--- src/rtl/disp_pkg.sv ---
`default_nettype none
// +-----------------------------------------------------------------+
// | disp_pkg : glyphs and anode constants for the 7-seg display mux |
// | Rev 1.0                                                         |
// +-----------------------------------------------------------------+
package disp_pkg;

   // Active-low glyphs ordered {g,f,e,d,c,b,a}
   localparam logic [6:0] SEG_0     = 7'b1000000;
   localparam logic [6:0] SEG_1     = 7'b1111001;
   localparam logic [6:0] SEG_2     = 7'b0100100;
   localparam logic [6:0] SEG_3     = 7'b0110000;
   localparam logic [6:0] SEG_4     = 7'b0011001;
   localparam logic [6:0] SEG_5     = 7'b0010010;
   localparam logic [6:0] SEG_6     = 7'b0000010;
   localparam logic [6:0] SEG_7     = 7'b1111000;
   localparam logic [6:0] SEG_8     = 7'b0000000;
   localparam logic [6:0] SEG_9     = 7'b0010000;
   localparam logic [6:0] SEG_DASH  = 7'b0111111;
   localparam logic [6:0] SEG_BLANK = 7'b1111111;

   localparam logic [3:0] AN_OFF    = 4'b1111;

   function automatic logic [3:0] an_sel(input logic [1:0] idx);
      an_sel = ~(4'b0001 << idx);
   endfunction

endpackage
`default_nettype wire

--- src/rtl/bcd_to_sseg.sv ---
`default_nettype none
// +-----------------------------------------------------------------+
// | bcd_to_sseg : BCD to active-low glyph, dash for values 10..15   |
// | Rev 1.0                                                         |
// +-----------------------------------------------------------------+
module bcd_to_sseg
   import disp_pkg::*;
(
   input  logic [3:0] bcd,
   output logic [6:0] seg
);

   always_comb begin
      seg = SEG_DASH;
      case (bcd)
         4'd0:    seg = SEG_0;
         4'd1:    seg = SEG_1;
         4'd2:    seg = SEG_2;
         4'd3:    seg = SEG_3;
         4'd4:    seg = SEG_4;
         4'd5:    seg = SEG_5;
         4'd6:    seg = SEG_6;
         4'd7:    seg = SEG_7;
         4'd8:    seg = SEG_8;
         4'd9:    seg = SEG_9;
         default: seg = SEG_DASH;
      endcase
   end

endmodule
`default_nettype wire

--- src/rtl/disp_mux_bcd.sv ---
`default_nettype none
// +-----------------------------------------------------------------+
// | disp_mux_bcd : 4-digit multiplexed common-anode display driver  |
// | Rev 1.0                                                         |
// +-----------------------------------------------------------------+
module disp_mux_bcd
   import disp_pkg::*;
#(
   parameter int REFRESH_DIV = 50000
)(
   input  logic       clk,
   input  logic       reset_n,
   input  logic [3:0] d3,
   input  logic [3:0] d2,
   input  logic [3:0] d1,
   input  logic [3:0] d0,
   input  logic [3:0] dp_in,
   input  logic       lzb,
   output logic [3:0] an,
   output logic [7:0] sseg
);

   localparam int            CW        = $clog2(REFRESH_DIV);
   localparam logic [CW-1:0] c_cnt_max = CW'(REFRESH_DIV - 1);

   logic [CW-1:0] r_cnt;
   logic [1:0]    r_idx;
   logic [3:0]    r_snap3, r_snap2, r_snap1, r_snap0;
   logic [3:0]    r_snap_dp;

   logic       w_tick;
   logic       w_snap_load;
   logic [1:0] w_idx_nxt;
   logic [3:0] w_digit;
   logic       w_dp;
   logic       w_blank;
   logic [6:0] w_glyph;

   assign w_tick      = (r_cnt == c_cnt_max);
   assign w_idx_nxt   = r_idx + 2'd1;
   assign w_snap_load = w_tick && (r_idx == 2'd3);

   // Digit 0 is lit on the same edge the snapshot loads, so it reads the live inputs.
   always_comb begin
      w_digit = d0;
      w_dp    = dp_in[0];
      w_blank = 1'b0;
      case (w_idx_nxt)
         2'd0: begin
            w_digit = d0;
            w_dp    = dp_in[0];
         end
         2'd1: begin
            w_digit = r_snap1;
            w_dp    = r_snap_dp[1];
            w_blank = lzb && (r_snap3 == 4'd0) && (r_snap2 == 4'd0) && (r_snap1 == 4'd0);
         end
         2'd2: begin
            w_digit = r_snap2;
            w_dp    = r_snap_dp[2];
            w_blank = lzb && (r_snap3 == 4'd0) && (r_snap2 == 4'd0);
         end
         default: begin
            w_digit = r_snap3;
            w_dp    = r_snap_dp[3];
            w_blank = lzb && (r_snap3 == 4'd0);
         end
      endcase
   end

   bcd_to_sseg u_dec (
      .bcd (w_digit),
      .seg (w_glyph)
   );

   always_ff @(posedge clk or negedge reset_n) begin
      if (!reset_n) begin
         r_cnt     <= '0;
         r_idx     <= 2'd3;
         r_snap3   <= 4'd0;
         r_snap2   <= 4'd0;
         r_snap1   <= 4'd0;
         r_snap0   <= 4'd0;
         r_snap_dp <= 4'd0;
         an        <= AN_OFF;
         sseg      <= 8'hFF;
      end else begin
         r_cnt <= w_tick ? '0 : r_cnt + CW'(1);
         if (w_snap_load) begin
            r_snap3   <= d3;
            r_snap2   <= d2;
            r_snap1   <= d1;
            r_snap0   <= d0;
            r_snap_dp <= dp_in;
         end
         if (w_tick) begin
            r_idx <= w_idx_nxt;
            an    <= an_sel(w_idx_nxt);
            sseg  <= {~w_dp, (w_blank ? SEG_BLANK : w_glyph)};
         end
      end
   end

endmodule
`default_nettype wire

--- config.mk ---
export PLATFORM = asap7
export DESIGN_NAME = disp_mux_bcd
export DESIGN_NICKNAME = d
export VERILOG_FILES = /design/src/rtl/disp_pkg.sv /design/src/rtl/bcd_to_sseg.sv /design/src/rtl/disp_mux_bcd.sv
export SDC_FILE = /design/constraint.sdc
export NUM_CORES = 1
export LEC_CHECK = 0
export ABC_AREA = 1
export BUFFER_PORTS_ARGS = -buffer_cell BUFx2_ASAP7_75t_R
export CAP_MARGIN = 10
export CORE_MARGIN = 0.5
export CORE_UTILIZATION = 56
export CORNER = TC
export DETAILED_ROUTE_END_ITERATION = 7
export PLACE_DENSITY_LB_ADDON = 0.25
export SKIP_LAST_GASP = 1
export SLEW_MARGIN = 10
export SYNTH_ARGS = -nofsm -noshare
export SYNTH_HDL_FRONTEND = slang
export SYNTH_HIERARCHICAL = 1
export SYNTH_MINIMUM_KEEP_SIZE = 0
export SYNTH_SLANG_ARGS = --single-unit
export TNS_END_PERCENT = 20
--- constraint.sdc ---
# times in ps, capacitances in fF
create_clock -name clk -period 740 [get_ports clk]
set_input_delay 148 -clock clk [delete_from_list [all_inputs] [get_ports clk]]
set_output_delay 148 -clock clk [all_outputs]
set_load 10 [all_outputs]
# Word-level counts from Yosys, hierarchy flattened
# Memory sizes are Yosys's and may differ from the RTL's.
# Index checks and enable logic that the tools add are counted.
[totals] regBits=46 latch_bits=0 mem_bits_rw=0 romBits=112 input_bits=23 output_inout_bits=12 word_cells=31 n_memories=1
[classes] addsub=2 multipliers=0 n_div=0 n_lt_le_gt_ge=0 n_eq_ne=4 n_shift=1 n_mux=5 n_bitwise=2 n_reduce_logical=8
[memory_table] name="(no name shown)" words=16 width=7 read_ports=1 rd_clocked_by_memory_dff=0 wr=0 line="bcd_to_sseg.sv:15" text="case (bcd)"
[op_table] op="$add 16x1->16 const B" count=1
[op_table] op="$eq 16x16->1 const B" count=1
[op_table] op="$mux 16" count=1
[op_table] op="$logic_not 4->1" count=3
[op_table] op="$pmux 4 s3" count=1
[op_table] op="$mux 7" count=1
[op_table] op="$pmux 1 s3" count=2
[op_table] op="$eq 2x2->1 const B" count=2
[op_table] op="$logic_and 1x1->1" count=4
[op_table] op="$not 4->4" count=1
[op_table] op="$shl 1x2->4 const A" count=1
[op_table] op="$add 2x1->2 const B" count=1
[op_table] op="$eq 2x1->1 const B" count=1
[op_table] op="$logic_not 2->1" count=1
[op_table] op="$not 1->1" count=1

# Longest topological paths before layout
# Gate-level depths: netlist (run 1).
[logic_depth] ltp_word=6 mapped_depth=13 depth_no_buf=11

# By module
# Netlist (run 1), hierarchy kept.
[modules_own_cells] module="disp_mux_bcd" n_inst=1 cells_per_inst=311 area_each_um2=44.498 seq_area_each_um2=17.059
[modules_own_cells] module="bcd_to_sseg" n_inst=1 cells_per_inst=23 area_each_um2=2.654 seq_area_each_um2=0.000

# Worst setup path before layout (run 1)
# No wires, ideal clock.
[synth_timing] path_type="input-to-reg" start="in d0[3]" end="reg sseg[0]" setup_time_ps=25.2 t_arrival_ps=308.1 required_time_ps=714.8 setup_slack_ps=406.7 stages=7 path_buffers=0 path_cell_list="AND2x2 > OR3x1 > INVx2 > OAI21x1 > XOR2x2 > AOI21x1 > OAI21x1"
[synth_via] elab_chain_cells=3
[synth_lines] item="start: declaration" line="disp_mux_bcd.sv:16" text="input logic [3:0] d0,"
[synth_lines] item="$pmux 4 s3" line="disp_mux_bcd.sv:48" text="case (w_idx_nxt)"
[synth_lines] item="via w_digit[3]" line="disp_mux_bcd.sv:34" text="logic [3:0] w_digit;"
[synth_lines] item="$mem_v2 16x7"
[synth_lines] item="via w_glyph[0]" line="disp_mux_bcd.sv:37" text="logic [6:0] w_glyph;"
[synth_lines] item="$mux 7" line="disp_mux_bcd.sv:99" text="sseg <= {~w_dp, (w_blank ? SEG_BLANK : w_glyph)};"
[synth_lines] item="end signal: assignment" line="disp_mux_bcd.sv:99"
[synth_lines] item="end: declaration" line="disp_mux_bcd.sv:20" text="output logic [7:0] sseg"
# The timed path passes the listed nets, and every way through them passes these cells.
# A chain may end at the register's enable or synchronous reset.

# Worst setup path after layout (run 1)
[layout_timing] start="reg r_idx[1]" end="reg sseg[1]"
[layout_via] elab_chain_cells=5 elab_cells_between_ends=8 classes_between="add/sub (1); eq/ne (2); mux (3); reduce/logical (1); memory (1)"
[layout_lines] item="start: declaration" line="disp_mux_bcd.sv:27" text="logic [1:0] r_idx;"
[layout_lines] item="start signal: assignment" line="disp_mux_bcd.sv:97" text="r_idx <= w_idx_nxt;"
[layout_lines] item="$add 2x1->2 (*)" line="disp_mux_bcd.sv:40" text="assign w_idx_nxt = r_idx + 2'd1;"
[layout_lines] item="$eq 2x2->1 (tied with other cells)" line="disp_mux_bcd.sv:48"
[layout_lines] item="$pmux 4 s3 (*)" line="disp_mux_bcd.sv:48"
[layout_lines] item="via w_digit[1]" line="disp_mux_bcd.sv:34"
[layout_lines] item="$mem_v2 16x7 (*)"
[layout_lines] item="via w_glyph[1]" line="disp_mux_bcd.sv:37"
[layout_lines] item="$mux 7 (*)" line="disp_mux_bcd.sv:99"
# The timed path passes the listed nets; every way through them passes the cells marked *.

==> metrics.txt, run 1 <==
outcome=completed; Clock power frac=38.7%; antenna diode count=0; first-pass GRT wire length=1204 um; Die X=10.18 um; DRT iter0 DRCs=42; CP dominant cell by count=OAI21x1; crit path time final=435.1 ps; slowest stage delay, CP=118 ps; Worst-Margin Slew=232.5 ps; Net Sw Frac=28.56%; Port Buffer Count=34; r2r setup slk=305 ps; synth warn=33; fmax=2.298 GHz; Area Overhead vs Synth=8.472%; Worst EP required=776 ps; drc violations=0; DRT Wirelength=672 um; share of layout cells above drive strength 1=22.44%; sw power=26.50 uW; hold_buf cts=0; Resized cells post-CTS=0; Avg Inst Size Synth=0.1412 um2; r2r startpoint=r_idx[1]; Starting Density=57.99%; MaxCap Viol Count=0; drt via density=6.084; Non-Filler Instances=467; Final GP Congestion=0.5384; Die Footprint=103.6 um2; CTS tree=built; H-tree depth=2; Nets=423; RSZ-0062 raised after global routing=no; Mapped Area=47.15 um2; Tcrit/Tclk final=58.80%; Final Hold Violating Endpoints=0; via count of the routed design=2,841; Hold WS=51.62 ps; total design power=92.79 uW; cts bufs inserted=5; CTS Sinks=45; drt wl/cell=1.439 um; Crit path arrival time=471 ps; HP Class=reg2reg; vias in the first global route=2,737; clk_skew=5.688 ps; part of the power in registers=55.4%; sequential share of the synthesized area=36.18%; Cells after DPL=459; Worst slew margin=27.35%; pwr dens=1814 nW/um2; cells on worst reg2reg path=7; Post-Syn Instances=334; main flop type after synthesis=DFFASRHQNx1; pin count of the biggest net entering global routing=46; Pleak=39.57 nW; Core Rows=33; Unique masters post-synth=31; total track usage=8.979%; Hold Startpoint=r_cnt[0]; fin. max-slew vios=0; post-DP HPWL=514.8 um; Root Buffer=BUFx2; Max Fanout on Critical Path=22; critical path endpoint category=flop; Setup Total Neg Slack=0 ps; Post-synth ARST share=100.0%; total grt overflow=0; Critical Path Start=r_idx[1]; VDD IR max=0.8541 mV; WS Path Type=reg2reg; Comb pwr share=5.9%; commonest cells after routing, fill and taps aside=45 x INVx1, 45 x DFFASRHQNx1, 45 x TIEHIx1, 43 x NAND2x1, 40 x BUFx2; Yosys reg bits=45; cells along the critical path=NOR2x1 -> AO22x1 -> OR3x1 -> XNOR2x2 -> OAI21x1 -> AOI21x1 -> OAI21x1; Hold Path Depth=0; reg2reg end=sseg[1]; final design utilization=62.90%; Final ANT Viol Nets=0; Min-Delay Endpoint=r_cnt[0]; post-CTS setup buffers=0; Vert. Die Dim=10.18 um; clk slew on worst S/H paths=41 ps; Clock Tree Buf Depth=2; Worst setup SP type=flop; worst-skew pair later-pin latency=56 ps; endpoints failing setup=0; DRT Pass-1 Iters=2; # IOs=35; P_int=66.25 uW; core area=81.31 um2; CP max stage cell=NOR2x1
[how the worst max path moves through the flow]
stage	to	slack, ps	cells past startpoint
after global routing	sseg[1]	293	7
after global placement	sseg[1]	319	7
after detailed placement	sseg[1]	312	7
final	sseg[1]	305	7
after CTS	sseg[1]	305	7
after floorplan	sseg[0]	407	7
[cell usage after synthesis, types with 2 or more instances]
cell type / number / area share (%)
INVx2: 5 / 0.62
INVx1: 45 / 4.2
XNOR2x2: 2 / 0.68
NAND2x1: 43 / 8.0
AOI21x1: 12 / 3.0
BUFx4f: 4 / 0.99
NOR2x2: 3 / 0.93
AND2x4: 2 / 0.62
NAND2x2: 15 / 4.6
AND2x2: 9 / 1.7
DFFASRHQNx1: 45 / 36
OAI21x1: 36 / 8.9
NAND3x1: 18 / 6.1
AND3x1: 13 / 2.4
AOI211x1: 2 / 0.74
NOR2x1: 33 / 6.1
OR3x1: 4 / 0.74
AO21x1: 4 / 0.74
BUFx16f: 3 / 2.0
NOR3x1: 4 / 1.4
AO22x1: 6 / 1.7
BUFx3: 3 / 0.56
BUFx6f: 6 / 1.9
XOR2x2: 10 / 3.4
[worst max-delay path, delay by kind of cell (launching register included)]
family          cells  cell delay, ps
xor+xnor            1              54
simple gates        2             166
compound gates      4              99
flops               1              94
[flip-flops by register name, indices dropped and copies added (netlist names)]
name / count
r_snap1: 4
r_snap_dp: 3
r_cnt: 16
r_snap3: 4
r_idx: 2
sseg: 8
r_snap2: 4
an: 4
[cell families (layout without fill, tap and decap cells)]
kind of cell    Yosys count  in the layout  share of synthesized area [%]
other cells               1             45                        0.09276
compound gates           60             60                          15.03
simple gates            147            147                          33.43
buf+inv                  69             92                          11.19
flops                    45             45                          36.18
xor+xnor                 12             12                          4.082
[cell type report]
cell class                 count  area, um2
fill                         452      30.17
multi-input combinational    219      24.77
sequential                    45      17.06
timing repair buffer          34      2.479
inverter                      50      2.260
tie                           45      1.968
tap                           66      1.925
clock buffer                   7     0.6124
clock inverter                 1    0.07290
[metal layers]
metal | GRT usage [%] | up-vias | wire (um)
M1 | - | 1128 | -
M2 | 22.67 | 1570 | 284
M3 | 17.62 | 118 | 333
M4 | 1.817 | 25 | 40
M5 | 1.927 | 0 | 13
M6 | 0 | 0 | 0
M7 | 0 | - | 0
[metrics by stage]
step	cell area (um2)	setup WS, ps
detailed placement	50.46	312.4
finish	51.15	304.9
floorplan	49.08	406.7
global route	51.15	292.9
CTS	51.15	305.1
global placement	50.46	319.2
[power by group through the flow]
stage               combinational [mW]  clock [mW]  sequential (mW)
finish                         0.00544      0.0359           0.0514
global route                   0.00584      0.0390           0.0514
CTS                            0.00538      0.0367           0.0514
detailed placement             0.00537           0           0.0534
global placement               0.00538           0           0.0534
floorplan                      0.00149           0           0.0534
(Power assumes the default switching activity.)
==> inputs of run 2 (changes only) <==
clock period = 410 ps   (was 740 ps; I/O delays follow)
==> run 2 against run 1 <==
Clock skew up 0.27 ps. Die area did not move. Sequential power up 80%. Worst hold slack got worse by 11 ps. Critical path type unchanged. Highest routed layer unchanged.
==> metrics.txt, run 2 (synthesis results as in run 1) <==
outcome=completed; # IOs=35; Worst-Margin Slew=150.2 ps; Area Overhead vs Synth=9.616%; Die X=10.18 um; GR Util M3=17.53%; pin count of the biggest net entering global routing=27; Critical Path Start=r_idx[1]; CTS Sinks=45; core area=81.31 um2; worst-skew pair later-pin latency=57 ps; cts bufs inserted=5; pwr dens=3269 nW/um2; post-DP HPWL=539.7 um; commonest cells after routing, fill and taps aside=45 x INVx1, 45 x DFFASRHQNx1, 45 x TIEHIx1, 43 x NAND2x1, 39 x BUFx2; Most Crowded Layer GR=M2; Root Buffer=BUFx2; Crit path arrival time=407 ps; GR Util M4=2.181%; Core Rows=33; HP Class=in2reg; Final Hold Violating Endpoints=0; endpoints failing setup=0; Port Buffer Count=34; Final WS setup=39.65 ps; Resized cells post-CTS=0; MaxCap Viol Count=0; drt via density=6.006; max FFs per register=16; Clock Tree Buf Depth=2; Tcrit/Tclk final=90.33%; CTS tree=built; post-CTS setup buffers=0; Die Footprint=103.6 um2; via count of the routed design=2,835; Nets=429; Most flops, register=r_cnt; total track usage=9.102%; fmax=2.700 GHz; Worst slew margin=53.06%; hold_buf cts=0; r2r startpoint=r_idx[1]; crit path time final=370.4 ps; Worst EP required=447 ps; clk slew on worst S/H paths=42 ps; Max Fanout on Critical Path=7; Starting Density=57.99%; DRT Wirelength=688 um; Pleak=40.91 nW; RSZ-0062 raised after global routing=no; drt wl/cell=1.458 um; drc violations=0; Place WS=44.27 ps; DRT Pass-1 Iters=3; M2 usage in global routing=22.78%; antenna diode count=0; Final ANT Viol Nets=0; total grt overflow=0; Vert. Die Dim=10.18 um; critical path endpoint category=flop; VDD IR max=1.435 mV; Top Registers=r_cnt (16), sseg (8); vias in the first global route=2,664; Worst setup SP type=flop; first-pass GRT wire length=1194 um; clk_skew=5.962 ps; H-tree depth=2; WS Path Type=reg2reg; share of layout cells above drive strength 1=23.40%; DRT iter0 DRCs=38; Final GP Congestion=0.5233; Hold Startpoint=d3[2]; Setup Total Neg Slack=0 ps; fin. max-slew vios=0
## run 2: through the flow
| step | hold slack (ps) | std cells | power [mW] | utilization [%] | instance area [um2] |
|---|---|---|---|---|---|
| after floorplan | 51.01 | 378 | 0.09905 | - | 49.08 |
| after global placement | 52.29 | 465 | 0.1062 | 62.78 | 51.04 |
| after detailed placement | 52.81 | 465 | 0.1063 | 62.78 | 51.04 |
| after CTS | 38.90 | 472 | 0.1705 | 63.56 | 51.69 |
| after global routing | 36.47 | 472 | 0.1744 | 63.56 | 51.69 |
| final | 40.57 | 472 | 0.1689 | 63.56 | 51.69 |
## run 2: final timing paths
kind	endpoint	slack (ps)	cells past startpoint
min reg2reg	r_cnt[0]	52	0
max in group asynchronous	r_cnt[4]	269	2
min	r_snap3[2]	41	3
min in group asynchronous	r_cnt[12]	42	1
max	sseg[3]	40	11
max reg2reg	sseg[3]	40	11
## run 2: power by group
part	leakage, nW	total (mW)	internal (mW)	switching (mW)
registers	8.09	0.0927	0.0927	0
logic	32.1	0.00996	0.00296	0.00697
clock network	0.725	0.0663	0.0238	0.0426
## run 2: final cells by class
cell class	instances	area (um2)
well taps	66	1.925
inverters	50	2.260
clock inverters	1	0.07290
flip-flops and latches	45	17.06
clock buffers	6	0.5686
fillers	453	29.63
multi-input cells	219	24.77
tie cells	45	1.968
repair buffers	40	3.062
## run 2: critical path: stages (launching register included)
cell	delay, ps
DFFASRHQNx1	93
NAND2x1	48
INVx1	23
AO22x1	31
OR3x1	56
NOR2x2	25
INVx2	11
OAI21x1	14
INVx2	11
NAND2x2	10
AOI21x1	10
OAI21x1	15
## run 2: per-layer routing
| layer | share of wire [%] | wire length [um] | vias to the layer above |
|---|---|---|---|
| M4 | 8.0 | 55 | 23 |
| M7 | 0 | 0 | - |
| M6 | 0 | 0 | 0 |
| M3 | 50 | 341 | 117 |
| M2 | 40 | 276 | 1556 |
| M5 | 2.2 | 15 | 0 |
| M1 | - | - | 1139 |
==> inputs of run 3 (changes only) <==
RECOVER_POWER = 100   (was unset)
==> run 3 against run 2 <==
Wire length grew 0.15%. Cell count is the same. Cell area shrank 0.14%. Critical path depth shrank 4. Fmax shrank 0.70%. Via count is essentially flat. Sequential power is essentially flat. Clock power is essentially flat. Die area is the same. Critical endpoint is now an[2]. Largest cell class unchanged.
==> metrics.txt, run 3 (synthesis results as in run 1) <==
outcome=completed; total grt overflow=0; final design area excluding fillers=51.61 um2; worst-skew pair later-pin latency=57 ps; Final GP Congestion=0.5233; vias in the first global route=2,664; CTS tree=built; placed cell area=51.04 um2; HP Class=in2reg; WS Path Type=reg2reg; Final WS setup=37.03 ps; r2r setup slk=37 ps; core area=81.31 um2; total track usage=9.102%; Tcrit/Tclk final=90.97%; post-DP HPWL=539.7 um; pwr dens=3272 nW/um2; reg2reg end=an[2]; Crit path arrival time=409 ps; Most flops, register=r_cnt; FF/Latch Area=17.06 um2; crit path time final=373.0 ps; kind of cell adding the most delay to the critical path=simple AND/OR/NAND/NOR gates; Hold Path Depth=3; Final ANT Viol Nets=0; drc violations=0; slowest stage delay, CP=96 ps; Worst-Margin Slew=204.1 ps; commonest cells after routing, fill and taps aside=45 x INVx1, 45 x DFFASRHQNx1, 45 x TIEHIx1, 44 x NAND2x1, 40 x BUFx2; Hold Startpoint=d3[2]; Place WS=44.27 ps; pin count of the biggest net entering global routing=27; Vert. Die Dim=10.18 um; via count of the routed design=2,837; Worst slew margin=36.22%; fmax=2.681 GHz; Area Overhead vs Synth=9.461%; critical path endpoint category=flop; first-pass GRT wire length=1194 um; Clock Tree Buf Depth=2; Port Buffer Count=34; M3 WL=341 um; Nets=429; Starting Density=57.99%; Max Fanout on Critical Path=19; DRT iter0 DRCs=38; clk_skew=5.959 ps; cells on worst reg2reg path=7; hold_buf cts=0; Min-Delay Endpoint=r_snap3[2]; Worst setup SP type=flop; DRT Pass-1 Iters=3; CTS Sinks=45; M4 WL post-DR=55 um; post-CTS setup buffers=0; VDD IR max=1.435 mV; Die Footprint=103.6 um2; drt via density=6.011; r2r startpoint=r_cnt[8]; fin. max-slew vios=0; Top Registers=r_cnt (16), sseg (8); RSZ-0062 raised after global routing=no; # IOs=35; number of fill cells=455; clk slew on worst S/H paths=42 ps; MaxCap Viol Count=0; antenna diode count=0; Die X=10.18 um; Pleak=40.82 nW; endpoints failing setup=0; multi-input logic area=24.71 um2; CP Buf/Inv Count=1; Root Buffer=BUFx2; drt wl/cell=1.460 um; Resized cells post-CTS=0; max FFs per register=16; Worst EP required=446 ps; Final Hold Violating Endpoints=0; DRT Wirelength=689 um; cts bufs inserted=5; cells along the critical path=NOR2x2 -> NAND2x1 -> NOR2x1 -> NAND2x1 -> BUFx6f -> NAND2x1 -> OAI21x1; Setup Total Neg Slack=0 ps; M2 Wirelength=276 um; H-tree depth=2; CP max stage cell=DFFASRHQNx1; Core Rows=33; CP dominant cell by count=NAND2x1; Hold WS=40.57 ps; share of layout cells above drive strength 1=23.15%
[run 3: cell count changes in the layout (fill, tap and decap cells not counted)]
cell     change
BUFx3        -1
NAND2x2      -1
NAND2x1      +1
BUFx2        +1
[run 3: routing by layer]
layer | GRT usage, % | vias up | part of all wire [%]
M1 | - | 1139 | -
M2 | 22.78 | 1558 | 40
M3 | 17.53 | 117 | 49
M4 | 2.181 | 23 | 8.0
M5 | 2.220 | 0 | 2.2
M6 | 0 | 0 | 0
M7 | 0 | - | 0
[run 3: metrics by stage]
stage | std cells | power [mW] | util (%)
after global routing | 472 | 0.1743 | 63.48
after detailed placement | 465 | 0.1063 | 62.78
after global placement | 465 | 0.1062 | 62.78
after floorplan | 378 | 0.09905 | -
after CTS | 472 | 0.1705 | 63.56
final | 472 | 0.1689 | 63.48
[run 3: worst max-delay path by stage]
stage | startpoint | cells after the start | slack (ps) | endpoint
after floorplan | r_idx[1] | 10 | 85 | sseg[0]
after global placement | r_idx[1] | 11 | 51 | sseg[3]
after detailed placement | r_idx[1] | 11 | 44 | sseg[3]
after CTS | r_idx[1] | 11 | 41 | sseg[3]
after global routing | r_cnt[8] | 7 | 22 | an[2]
final | r_cnt[8] | 7 | 37 | an[2]
[run 3: final cells by class]
cell class                      count  share of cell area (%)
Timing Repair Buffer               40                   5.904
Inverter                           50                   4.379
Tap cell                           66                   3.729
Tie cell                           45                   3.814
Clock buffer                        6                   1.102
Sequential cell                    45                   33.05
Multi-Input combinational cell    219                   47.88
Clock inverter                      1                  0.1412
[run 3: power by group]
group	switching [mW]	internal, mW	total [mW]
logic	0.00696	0.00290	0.00989
clock network	0.0426	0.0238	0.0663
registers	0	0.0927	0.0927
[run 3: worst min-delay path, stage by stage]
cell and delay, ps:
BUFx2 16, NAND3x1 13, NAND2x1 9
